## config.mk

```make
export PLATFORM = asap7
export DESIGN_NAME = ps2_hack_keyboard
export DESIGN_NICKNAME = d
export VERILOG_FILES = /design/src/rtl/ps2_hack_keyboard.sv
export SDC_FILE = /design/constraint.sdc
export NUM_CORES = 1
export LEC_CHECK = 0
export ABC_AREA = 0
export BUFFER_PORTS_ARGS = -buffer_cell BUFx2_ASAP7_75t_R
export CAP_MARGIN = 40
export CELL_PAD_IN_SITES_DETAIL_PLACEMENT = 1
export CELL_PAD_IN_SITES_GLOBAL_PLACEMENT = 1
export CORE_ASPECT_RATIO = 2
export CORE_MARGIN = 1
export CORE_UTILIZATION = 50
export CORNER = BC
export CTS_CLUSTER_SIZE = 10
export DETAILED_ROUTE_END_ITERATION = 10
export PLACE_DENSITY_LB_ADDON = 0.1
export RECOVER_POWER = 25
export SYNTH_ARGS = -nofsm -noshare
export SYNTH_HDL_FRONTEND = slang
export SYNTH_SLANG_ARGS = --single-unit
```

## constraint.sdc

```tcl
# times in ps, capacitances in fF
create_clock -name clk -period 390 [get_ports clk]
set_clock_uncertainty 15 [all_clocks]
set_input_delay 117 -clock clk [delete_from_list [all_inputs] [get_ports clk]]
set_output_delay 117 -clock clk [all_outputs]
set_load 2 [all_outputs]
```

## src/rtl/ps2_hack_keyboard.sv

```systemverilog
// PS/2 set-2 receiver and decoder: holds the Hack KBD code of the held key (0 = none).
// keycode/key_valid land two clk after the stop-bit sample; no backpressure, the keyboard owns the line.
module ps2_hack_keyboard #(
  parameter int SYNC_STAGES    = 2,
  parameter int TIMEOUT_CYCLES = 25000
) (
  input  logic       clk,
  input  logic       reset,
  input  logic       ps2_clk,
  input  logic       ps2_data,
  output logic [7:0] keycode,
  output logic       key_valid,
  output logic       frame_error
);

  localparam int TW = (TIMEOUT_CYCLES > 2) ? $clog2(TIMEOUT_CYCLES) : 1;
  localparam logic [TW-1:0] TMO_LAST = TW'(TIMEOUT_CYCLES - 1);
  localparam logic [TW-1:0] TMO_ONE  = TW'(1);

  typedef enum logic [1:0] {S_IDLE, S_DATA, S_PARITY, S_STOP} state_t;

  state_t                 state_q, state_d;
  logic [SYNC_STAGES-1:0] clk_sync_q, clk_sync_d;
  logic [SYNC_STAGES-1:0] dat_sync_q, dat_sync_d;
  logic                   clk_prev_q, clk_prev_d;
  logic [2:0]             bit_cnt_q, bit_cnt_d;
  logic [7:0]             shift_q, shift_d;
  logic                   par_ok_q, par_ok_d;
  logic [TW-1:0]          tmo_q, tmo_d;
  logic                   byte_rdy_q, byte_rdy_d;
  logic                   frame_err_q, frame_err_d;
  logic                   ext_q, ext_d;
  logic                   brk_q, brk_d;
  logic [7:0]             keycode_q, keycode_d;
  logic                   key_valid_q, key_valid_d;

  logic       clk_s;
  logic       din;
  logic       fall;
  logic [7:0] mapped;

  function automatic logic [7:0] map_code(input logic ext, input logic [7:0] b);
    logic [7:0] m;
    m = 8'd0;
    if (ext) begin
      case (b)
        8'h6B: m = 8'd130;
        8'h75: m = 8'd131;
        8'h74: m = 8'd132;
        8'h72: m = 8'd133;
        8'h6C: m = 8'd134;
        8'h69: m = 8'd135;
        8'h7D: m = 8'd136;
        8'h7A: m = 8'd137;
        8'h70: m = 8'd138;
        8'h71: m = 8'd139;
        8'h5A: m = 8'd128;
        default: m = 8'd0;
      endcase
    end else begin
      case (b)
        8'h1C: m = 8'd65;  8'h32: m = 8'd66;  8'h21: m = 8'd67;  8'h23: m = 8'd68;
        8'h24: m = 8'd69;  8'h2B: m = 8'd70;  8'h34: m = 8'd71;  8'h33: m = 8'd72;
        8'h43: m = 8'd73;  8'h3B: m = 8'd74;  8'h42: m = 8'd75;  8'h4B: m = 8'd76;
        8'h3A: m = 8'd77;  8'h31: m = 8'd78;  8'h44: m = 8'd79;  8'h4D: m = 8'd80;
        8'h15: m = 8'd81;  8'h2D: m = 8'd82;  8'h1B: m = 8'd83;  8'h2C: m = 8'd84;
        8'h3C: m = 8'd85;  8'h2A: m = 8'd86;  8'h1D: m = 8'd87;  8'h22: m = 8'd88;
        8'h35: m = 8'd89;  8'h1A: m = 8'd90;
        8'h45: m = 8'd48;  8'h16: m = 8'd49;  8'h1E: m = 8'd50;  8'h26: m = 8'd51;
        8'h25: m = 8'd52;  8'h2E: m = 8'd53;  8'h36: m = 8'd54;  8'h3D: m = 8'd55;
        8'h3E: m = 8'd56;  8'h46: m = 8'd57;
        8'h29: m = 8'd32;  8'h5A: m = 8'd128; 8'h66: m = 8'd129; 8'h76: m = 8'd140;
        8'h05: m = 8'd141; 8'h06: m = 8'd142; 8'h04: m = 8'd143; 8'h0C: m = 8'd144;
        8'h03: m = 8'd145; 8'h0B: m = 8'd146; 8'h83: m = 8'd147; 8'h0A: m = 8'd148;
        8'h01: m = 8'd149; 8'h09: m = 8'd150; 8'h78: m = 8'd151; 8'h07: m = 8'd152;
        default: m = 8'd0;
      endcase
    end
    return m;
  endfunction

  assign clk_s = clk_sync_q[SYNC_STAGES-1];
  assign din   = dat_sync_q[SYNC_STAGES-1];
  assign fall  = clk_prev_q & ~clk_s;

  always_comb begin
    clk_sync_d = {clk_sync_q[SYNC_STAGES-2:0], ps2_clk};
    dat_sync_d = {dat_sync_q[SYNC_STAGES-2:0], ps2_data};
    clk_prev_d = clk_s;
  end

  always_comb begin
    state_d     = state_q;
    bit_cnt_d   = bit_cnt_q;
    shift_d     = shift_q;
    par_ok_d    = par_ok_q;
    tmo_d       = '0;
    byte_rdy_d  = 1'b0;
    frame_err_d = 1'b0;
    case (state_q)
      S_IDLE: begin
        if (fall) begin
          if (!din) begin
            state_d   = S_DATA;
            bit_cnt_d = 3'd0;
          end else begin
            frame_err_d = 1'b1;
          end
        end
      end
      S_DATA: begin
        if (fall) begin
          shift_d   = {din, shift_q[7:1]};
          bit_cnt_d = bit_cnt_q + 3'd1;
          if (bit_cnt_q == 3'd7) state_d = S_PARITY;
        end
      end
      S_PARITY: begin
        if (fall) begin
          par_ok_d = ^{shift_q, din};
          state_d  = S_STOP;
        end
      end
      S_STOP: begin
        if (fall) begin
          if (par_ok_q && din) byte_rdy_d = 1'b1;
          else                 frame_err_d = 1'b1;
          state_d = S_IDLE;
        end
      end
      default: state_d = S_IDLE;
    endcase
    // A stalled partial frame is dropped; decoder flags survive so E0/F0 prefixes still apply.
    if (state_q != S_IDLE && !fall) begin
      if (tmo_q == TMO_LAST) begin
        frame_err_d = 1'b1;
        state_d     = S_IDLE;
      end else begin
        tmo_d = tmo_q + TMO_ONE;
      end
    end
  end

  // shift_q is stable while byte_rdy_q is high: the next start bit does not shift.
  assign mapped = map_code(ext_q, shift_q);

  always_comb begin
    ext_d       = ext_q;
    brk_d       = brk_q;
    keycode_d   = keycode_q;
    key_valid_d = 1'b0;
    if (byte_rdy_q) begin
      if (shift_q == 8'hE0) begin
        ext_d = 1'b1;
      end else if (shift_q == 8'hF0) begin
        brk_d = 1'b1;
      end else begin
        ext_d = 1'b0;
        brk_d = 1'b0;
        if (brk_q) begin
          if (mapped == keycode_q) keycode_d = 8'd0;
        end else if (mapped != 8'd0) begin
          keycode_d   = mapped;
          key_valid_d = 1'b1;
        end
      end
    end
  end

  always_ff @(posedge clk) begin
    if (reset) begin
      state_q     <= S_IDLE;
      clk_sync_q  <= '1;
      dat_sync_q  <= '1;
      clk_prev_q  <= 1'b1;
      bit_cnt_q   <= 3'd0;
      shift_q     <= 8'd0;
      par_ok_q    <= 1'b0;
      tmo_q       <= '0;
      byte_rdy_q  <= 1'b0;
      frame_err_q <= 1'b0;
      ext_q       <= 1'b0;
      brk_q       <= 1'b0;
      keycode_q   <= 8'd0;
      key_valid_q <= 1'b0;
    end else begin
      state_q     <= state_d;
      clk_sync_q  <= clk_sync_d;
      dat_sync_q  <= dat_sync_d;
      clk_prev_q  <= clk_prev_d;
      bit_cnt_q   <= bit_cnt_d;
      shift_q     <= shift_d;
      par_ok_q    <= par_ok_d;
      tmo_q       <= tmo_d;
      byte_rdy_q  <= byte_rdy_d;
      frame_err_q <= frame_err_d;
      ext_q       <= ext_d;
      brk_q       <= brk_d;
      keycode_q   <= keycode_d;
      key_valid_q <= key_valid_d;
    end
  end

  assign keycode     = keycode_q;
  assign key_valid   = key_valid_q;
  assign frame_error = frame_err_q;

endmodule

```

== Word-level counts from Yosys, hierarchy flattened ==
Memory sizes are Yosys's and may differ from the RTL's. A register that Yosys moved wholly into a read port is not among the register bits.
Index checks and enable logic that the tools add are counted.

* Register bits after elaboration: 47
* Memories kept: 1
* Bits of input ports: 4
* Output and inout bits: 10
* Bits in latches: 0
* RAM bits: 0
* ROM bits: 2048

{| class="wikitable"
|+ Memories
! name !! depth !! width !! rd ports !! clocked after memory_dff !! write ports !! RTL line !! RTL
|-
| (name not given) || 256 || 8 || 1 || 1 || 0 || 61 || <nowiki>case (b)</nowiki>
|}

* Div/mod/pow operators: 0
* Multiplexer cells: 32
* Bitwise gates (word level): 8
* Equal/unequal tests: 24
* $lt $le $gt $ge: 0
* Reductions and logical operators: 18
* Shift operators: 0
* Multiply operators: 0
* Add/sub/neg operators: 2

{| class="wikitable"
|+ Operator list
! cell !! count
|-
| == test 8 x 7 -> 1 bit, second input constant || 11
|-
| one-hot mux 8 bit (11 select lines) || 1
|-
| two-way mux 8 bit || 6
|-
| == test 8 bit, second input constant || 2
|-
| two-way mux 2 bit || 8
|-
| adder 15 x 1 -> 15 bit, second input constant || 1
|-
| == test 15 bit, second input constant || 1
|-
| two-way mux 1 bit || 11
|-
| two-way mux 3 bit || 3
|-
| XOR reduction 9 bit || 1
|-
| == test 8 bit || 1
|-
| inequality test 2 bit, second input constant || 4
|-
| one-hot mux 2 bit (4 select lines) || 1
|-
| AND reduction 2 bit || 4
|-
| nonzero test 8 bit || 1
|-
| NOT 1 bit || 7
|-
| one-hot mux 3 bit (2 select lines) || 1
|-
| nonzero test 2 bit || 3
|-
| OR reduction 3 bit || 2
|-
| AND reduction 5 bit || 1
|-
| OR reduction 5 bit || 1
|-
| == test 2 bit, second input constant || 2
|-
| AND reduction 4 bit || 1
|-
| adder 3 x 1 -> 3 bit, second input constant || 1
|-
| other kinds (8) || 9
|}

== Longest topological paths before layout ==
Gate-level depths: netlist (run 1).

* Depth after elaboration: 6
* Mapped depth: 11
* Mapped depth without buffers: 10

== Worst setup path after synthesis (run 1) ==
OpenSTA, ideal clock, no wires.

* Path type: in2reg
* From: input port reset
* To: register with a tool-made name
* Arrival time: 296.6 ps
* Cell stages on the path: 8
* Buffers on the path: 2
* Slack: 68.3 ps
* Path through: BUFx2 -> AO211x2 -> INVx2 -> BUFx3 -> OA211x2 -> OA21x2 -> OR5x1 -> OA211x2

{| class="wikitable"
|+ RTL lines
! what !! RTL line !! RTL
|-
| from (decl) || 8 || <nowiki>input logic reset,</nowiki>
|}

==> summary by stage, run 1 <==
Synth
By area the synthesized netlist is led by DFFHQNx1_ASAP7_75t_R, AND3x1_ASAP7_75t_R, AO21x1_ASAP7_75t_R, NAND2x1_ASAP7_75t_R, OA21x2_ASAP7_75t_R. DFFHQNx1_ASAP7_75t_R takes more of the synthesized area than any other cell. The share of the Yosys chip area taken by registers is around 28%. In this run, distinct cell masters in the synthesized netlist total 39. The synthesized net count is around 480. In this run, synthesis produced a sequential element count of 55. For this run, the number of Yosys warnings is 1.

The average size of a mapped cell is 0.121 sq um. After synthesis the cells add up to about 57 sq um. The area share of the leading cell type in the synthesized netlist is approximately 28%. The gate count of the mapped netlist is 474.

Global routing
The via count of the first global-routing pass was about 4,100. The first global-routing pass estimated around 2.0 mm of wire. For this run, the total global-route usage over all layers was measured as 9.54%. Entering global routing, the biggest net connects 22 pins.

The residual overflow from global routing is 0.

Critical path
In this run the worst path has a maximum fanout of 15. STA classifies the critical path endpoint as a flip-flop. The internal reg-to-reg setup slack is 41 ps. The critical path arrival is 379 ps. The setup path with the least slack is of type flip-flop to flip-flop. The startpoint class of the critical path is a flip-flop.

The worst register-to-register path begins at state_q[0]$_SDFF_PP0_. The data required time at the worst endpoint is roughly 420 ps. The number of cells on the worst reg-to-reg path is 9.

Min path
The start point of the worst min-delay path is clk_sync_q[0]$_SDFF_PP1_. For hold timing, the worst endpoint is clk_sync_q[1]$_SDFF_PP1_. Counting instances, the worst hold path has a depth of 1. The class of the most critical hold timing path is flip-flop to flip-flop.

Floorplanning
Once the floorplan was initialized, standard cells occupied approximately 50% of the core. The cell row count is 55. In this run the vertical extent of the chip is roughly 17 um.

For this design the top-level I/O count stands at 14. The floorplan step set the die width to approximately 9.6 um. The total core area is roughly 110 sq um. The die covers 164 sq um.

Final layout
The share of cells above drive strength 1 is between 30 and 40%. The number of nets at the end of the flow is 472. The number of diodes is 0.

The library cells used most frequently in the layout, excluding fill and tap cells, are DFFHQNx1_ASAP7_75t_R, AND3x1_ASAP7_75t_R, INVx1_ASAP7_75t_R. The total area of sequential cells is 16.0 sq um. Summing all multi-input logic gate instances after layout gives 36.4 sq um.

After the flow finishes, the layout carries non-filler instances totaling 579. For this run, the share of the core covered by cells in the final layout is between 50% and 60%. The area added between synthesis and finish is 4.62%. The number of fill cells is between 800 and 900. The most common library cell in the layout ignoring fill and taps is DFFHQNx1_ASAP7_75t_R.

CTS
The deepest level of the CTS H-tree is 2. The clock net in this run drives a total of 55 sinks. In this run the clock root is driven by a BUFx4_ASAP7_75t_R. At the later pin of the worst-skew pair, clock insertion delay measures between 40 and 50 ps. The number of clock buffers added by TritonCTS is 5. Hold repair after CTS inserted 0 buffers. The count of instances resized after the clock tree is built is 0. The register clock-pin slew on the reported worst setup and hold paths is 23 ps. TritonCTS built the clock tree.

The number of setup buffers added after CTS is 0. The maximum number of buffers from clock root to sink is 2.

Placement
The cell total after placement is approximately 570. The estimated wirelength of the detail-placed design is 1.00 mm. Routability-driven placement finished with a final weighted congestion of between 0.5 and 0.6. In this run the tool buffered the top-level ports with 13 buffer cells.

Pwr
The cell area power density is between 5000 and 6000 mW/mm^2. The largest voltage drop on the vdd net is roughly 2.4 mV. Summed over all cells, the static leakage comes to around 41 nW.

Routing
The count of nets left with antenna violations once routing finished came out at 0. The routed design has between 1 and 1.5 mm of wire. After detailed routing, the number of remaining DRC violations is 0. After detailed routing, the average wire length per cell comes to around 2.2 um. The final route contains around 4,100 vias. In the routed layout, each cell is associated on average with a via count of around 7.1. The number of optimization iterations in the first detailed-route pass is 4.

The first routing iteration left 150 violations.

Timing
Static timing analysis puts the maximum clock frequency at about 2900 MHz. The final number of hold-violating endpoints was 0. The relative slew slack is a little under three quarters. The final-report max-slew violation count is 0. The clock period could shrink to 349 ps.

The post-route clock period utilization is between 80% and 90%. The total negative slack for setup checks is 0 ps. Setup violations remaining at the end of the flow were counted as 0.

Setup repair after global routing left no endpoint under its margin. The actual slew at the worst max-slew pin is between 90 and 100 ps.

Run
The max-cap violation count is 0.

Outcome
The flow ran to the end, and the final reports show no timing, DRC or antenna violations.
==> area by class of cell <==
cell class / count / share of cell area (%)
multi-input combinational: 342 / 60.7
tap: 110 / 5.34
clock buffer: 7 / 1.17
inverter: 44 / 3.38
sequential: 55 / 26.7
clock inverter: 1 / 0.170
timing repair buffer: 20 / 2.57
==> cell families after synthesis <==
| logic type | count (synthesis) | share of synthesized area [%] |
|---|---|---|
| simple gates | 198 | 32.8 |
| fa+ha+maj | 1 | 0.229 |
| flops | 55 | 27.9 |
| xor+xnor | 19 | 5.31 |
| compound gates | 124 | 25.1 |
| buf+inv | 77 | 8.59 |
==> critical path, cell delays in order, from the launching register on <==
cell and delay (ps):
DFFHQNx1_ASAP7_75t_R 54, INVx1_ASAP7_75t_R 39, AND5x2_ASAP7_75t_R 32, AO211x2_ASAP7_75t_R 31, INVx1_ASAP7_75t_R 40, AND2x4_ASAP7_75t_R 34
AO21x1_ASAP7_75t_R 18, AO32x1_ASAP7_75t_R 21, OR5x1_ASAP7_75t_R 31, OA211x2_ASAP7_75t_R 26
==> power by group <==
group	switching [mW]	leakage (nW)	total [mW]	internal (mW)
clock network	0.0715	0.593	0.114	0.0428
registers	0.00118	8.92	0.213	0.212
logic	0.00773	32.0	0.0133	0.00551
==> cells in the mapped netlist <==
library cell / count
AND2x2_ASAP7_75t_R: 26
AND2x4_ASAP7_75t_R: 1
AND3x1_ASAP7_75t_R: 44
AND4x1_ASAP7_75t_R: 12
AND4x2_ASAP7_75t_R: 1
AND5x1_ASAP7_75t_R: 8
AND5x2_ASAP7_75t_R: 2
AO211x2_ASAP7_75t_R: 5
AO21x1_ASAP7_75t_R: 33
AO221x1_ASAP7_75t_R: 5
AO32x1_ASAP7_75t_R: 8
AO33x2_ASAP7_75t_R: 1
AOI211x1_ASAP7_75t_R: 2
AOI21x1_ASAP7_75t_R: 5
AOI22x1_ASAP7_75t_R: 1
BUFx2_ASAP7_75t_R: 20
BUFx3_ASAP7_75t_R: 9
BUFx6f_ASAP7_75t_R: 4
DFFHQNx1_ASAP7_75t_R: 55
INVx1_ASAP7_75t_R: 35
INVx2_ASAP7_75t_R: 6
INVx3_ASAP7_75t_R: 3
MAJx2_ASAP7_75t_R: 1
NAND2x1_ASAP7_75t_R: 31
NAND3x1_ASAP7_75t_R: 3
NOR2x1_ASAP7_75t_R: 16
NOR3x1_ASAP7_75t_R: 3
OA211x2_ASAP7_75t_R: 21
OA21x2_ASAP7_75t_R: 25
OA222x2_ASAP7_75t_R: 1
OA22x2_ASAP7_75t_R: 4
OA31x2_ASAP7_75t_R: 2
OAI21x1_ASAP7_75t_R: 11
OR2x2_ASAP7_75t_R: 15
OR3x1_ASAP7_75t_R: 26
OR4x1_ASAP7_75t_R: 9
OR5x1_ASAP7_75t_R: 1
XNOR2x2_ASAP7_75t_R: 11
XOR2x2_ASAP7_75t_R: 8
==> metal layers <==
layer	GRT usage (%)	vias to the layer above	wire, um
M7	0	-	0
M6	0	0	0
M5	3.06	0	42
M4	1.35	35	40
M3	24.8	122	795
M2	15.5	2275	388
M1	-	1677	-
==> worst max path at each step <==
stage / startpoint / to / slack (ps) / depth (start not counted)
2_1_floorplan: reset / flip-flop / 68 / 8
4_1_cts: state_q[0]$_SDFF_PP0_ / flip-flop / 68 / 8
5_1_grt: state_q[0]$_SDFF_PP0_ / flip-flop / 30 / 9
3_3_place_gp: reset / flip-flop / 36 / 8
6_report: state_q[0]$_SDFF_PP0_ / flip-flop / 41 / 9
3_5_place_dp: reset / flip-flop / 35 / 8
==> per-stage QoR <==
step	setup slack, ps	instance area, sq um	power (mW)	hold slack, ps
floorplan	68.3	57.4	0.234	15.4
global placement	35.8	59.3	0.235	15.6
detailed placement	34.9	59.3	0.236	16.0
CTS	67.7	60.1	0.342	16.5
global route	29.8	60.0	0.349	17.6
finish	41.5	60.0	0.341	16.2
(Power assumes the default switching activity.)
==> run 2: changes to the inputs <==
--- a/config.mk
+++ b/config.mk
@@ -10,7 +10,6 @@
 export CAP_MARGIN = 40
 export CELL_PAD_IN_SITES_DETAIL_PLACEMENT = 1
 export CELL_PAD_IN_SITES_GLOBAL_PLACEMENT = 1
-export CORE_ASPECT_RATIO = 2
 export CORE_MARGIN = 1
 export CORE_UTILIZATION = 50
 export CORNER = BC
==> run 2 against run 1 <==
Effect of this change: largest power group unchanged; largest cell class unchanged; worst hold slack got worse by 1.1 ps; sequential share of layout area increased by 0.26 points; setup slack improved by 2.3 ps; critical path type unchanged.
==> summary by stage, run 2 (synthesis results as in run 1) <==
Outcome
The run finished with clean final reports.

Timing
The final-report max-slew violation count came to 0 (unchanged). The post-route clock period utilization is 88.8% (-0.60 points). The relative slew slack is 72.9% (+1.4 points).

The actual slew at the worst max-slew pin is 86.6 ps (-4.45 ps). The final worst slack came to 43.8 ps (+2.33 ps). The upper clock frequency limit was 2890 MHz (+0.67%). The total negative slack for setup checks came to 0 ps (unchanged). The post-layout minimum cycle time is 346 ps (-2.33 ps). The final number of hold-violating endpoints is 0 (unchanged). Setup repair after global routing left no endpoint under its margin. The setup-violating endpoint count in the final report is 0 (unchanged).

Floorplanning
The total I/O pin count is 14 (unchanged). The total core area was 112 sq um (+0.50%). The effective utilization at floorplan is 51.2% (-0.25 points).

The overall die height is 12.7 um (-26%). The cell row count is 39 (-29%). The area enclosed by the die boundary came to 162 sq um (-1.6%). The die outline width was 12.7 um (+33%).

Routing
The detailed-routed wire length on M3 was 567 um (-29%). The vias after detailed routing was 4,204 (+2.3%). The number of antenna-violating nets in the routed design was 0 (unchanged).

The via-per-instance ratio is 7.70 (+8.5%). The DRC violations left is 0 (unchanged). The routed wire length was 1.14 mm (-10%).

The number of optimization iterations in the first detailed-route pass is 4 (unchanged). The wire length per cell after detailed routing is 2.08 um (-4.8%). The M2 layer wirelength in the final routing is 481 um (+24%). The initial DRC count was 135 (-10%). The routed length on M4 is 77 um (+93%).

Critical path
The critical path arrival was 377 ps (-2 ps). The startpoint class of the critical path is a flip-flop. The highest fanout seen on the critical path is 21 (+6).

The critical path in this run is classified as flip-flop to flip-flop. The data required time at the worst endpoint is 420 ps (about the same). The kind of end point of the critical path is a flip-flop. The delay of the slowest critical-path stage is 55 ps (about the same). For this design, the slowest cell found on the critical path is DFFHQNx1_ASAP7_75t_R. Walking the worst path, the cells encountered are INVx1 -> AND5x1 -> AO211x2 -> INVx2 -> AND2x2 -> AO21x1 -> AO32x1 -> OR5x1 -> OA211x2.

Placement
The placed standard-cell area is 58.3 sq um (-1.7%). The estimated wirelength of the detail-placed design was 833 um (-17%). The count of port buffers added during placement is 13 (unchanged). The post-placement worst setup slack is 37.0 ps (+2.10 ps). The final estimated routing congestion in global placement was 0.502 (-12%).

CTS
The clock root buffer master is BUFx4_ASAP7_75t_R. The deepest level of the CTS H-tree is 2 (unchanged). The post-CTS setup-driven buffer insertion count is 0 (unchanged). The number of buffers inserted for hold repair after clock tree synthesis is 0 (unchanged). The clock latency reported for the late side of the worst-skew pair came to 48 ps (+2 ps).

The maximum number of buffers from clock root to sink came to 2 (unchanged). The register clock-pin slew on the reported worst setup and hold paths is 26 ps (+3 ps). The clock buffer count from CTS is 5 (unchanged). TritonCTS built the clock tree. The clock net sink count is 55 (unchanged). The count of instances resized after the clock tree is built is 0 (unchanged).

Final layout
The number of nets at the end of the flow was 471 (-0.21%). The number of diodes is 0 (unchanged). Leaving out fill and tap cells, the most frequent cell in the layout is DFFHQNx1_ASAP7_75t_R.

The cell area after layout was 59.5 sq um (-0.95%). The share of cells above drive strength 1 was 33.8% (+0.29 points). The area added between synthesis and finish is 3.63%.

The library cells used most frequently in the layout, excluding fill and tap cells, are DFFHQNx1_ASAP7_75t_R, AND3x1_ASAP7_75t_R, INVx1_ASAP7_75t_R.

Pwr
The static leakage was 41.9 nW (+1.0%). The largest voltage drop on the vdd net is 3.07 mV (+28%). The cell area power density came to 6340 mW/mm^2 (+12%).

Global routing
The wire length of the first global-routing pass came to 1.86 mm (-6.8%). The maximum number of pins on one net before global-route repair was 22 (unchanged). The residual overflow from global routing was 0 (unchanged). The via count of the first global-routing pass came to 3,899 (-5.3%). The global-route usage over all layers came to 8.57% (-0.97 points).

Min path
The class of the most critical hold timing path is flip-flop to flip-flop.

Run
The max-cap violation count is 0 (unchanged).
-- run 2: cell count changes in the layout (fill, tap and decap cells not counted), sizes merged --
cell  previous run  this run
BUF             27        26
-- run 2: worst paths after layout --
check	from	to	slack, ps	cells after the start
max reg2reg	state_q[0]$_SDFF_PP0_	flip-flop	44	9
min reg2reg	clk_sync_q[0]$_SDFF_PP1_	clk_sync_q[1]$_SDFF_PP1_	15	1
max	state_q[0]$_SDFF_PP0_	flip-flop	44	9
min	clk_sync_q[0]$_SDFF_PP1_	clk_sync_q[1]$_SDFF_PP1_	15	1
-- run 2: power breakdown --
| part | internal (mW) | total (mW) | leakage (nW) | switching, mW |
|---|---|---|---|---|
| clock network | 0.0746 | 0.150 | 1.05 | 0.0758 |
| registers | 0.212 | 0.213 | 8.92 | 0.00120 |
| logic | 0.00549 | 0.0131 | 31.9 | 0.00759 |
-- run 2: per-layer routing --
layer	global-route usage (%)	part of all wire [%]	vias up
M6	0	0	0
M7	0	0	-
M4	2.39	6.8	19
M2	20.8	42	2326
M1	-	-	1675
M5	1.34	1.1	0
M3	17.2	50	184
-- run 2: worst max-delay path, delay by kind of cell (launching register included) --
kind	cells	cell delay (ps)
AOI/OAI and AO/OA	4	96
DFF	1	55
and+or+nand+nor	3	98
buffers and inverters	2	72
-- run 2: final cells by class --
type	instances	area [sq um]
Clock buffer	7	1.06
Inverter	44	2.07
Sequential cell	55	16.0
Timing Repair Buffer	19	1.46
Fill cell	811	52.5
Tap cell	78	2.27
Multi-Input combinational cell	342	36.4
Clock inverter	1	0.146
-- run 2: metrics by stage --
| step | util (%) | hold WS, ps | power [mW] | std cells |
|---|---|---|---|---|
| floorplan | - | 15.4 | 0.234 | 474 |
| global placement | 52.1 | 15.7 | 0.235 | 538 |
| detailed placement | 52.1 | 15.7 | 0.235 | 538 |
| CTS | 53.1 | 14.3 | 0.379 | 546 |
| global route | 53.1 | 15.5 | 0.386 | 546 |
| finish | 53.1 | 15.1 | 0.377 | 546 |
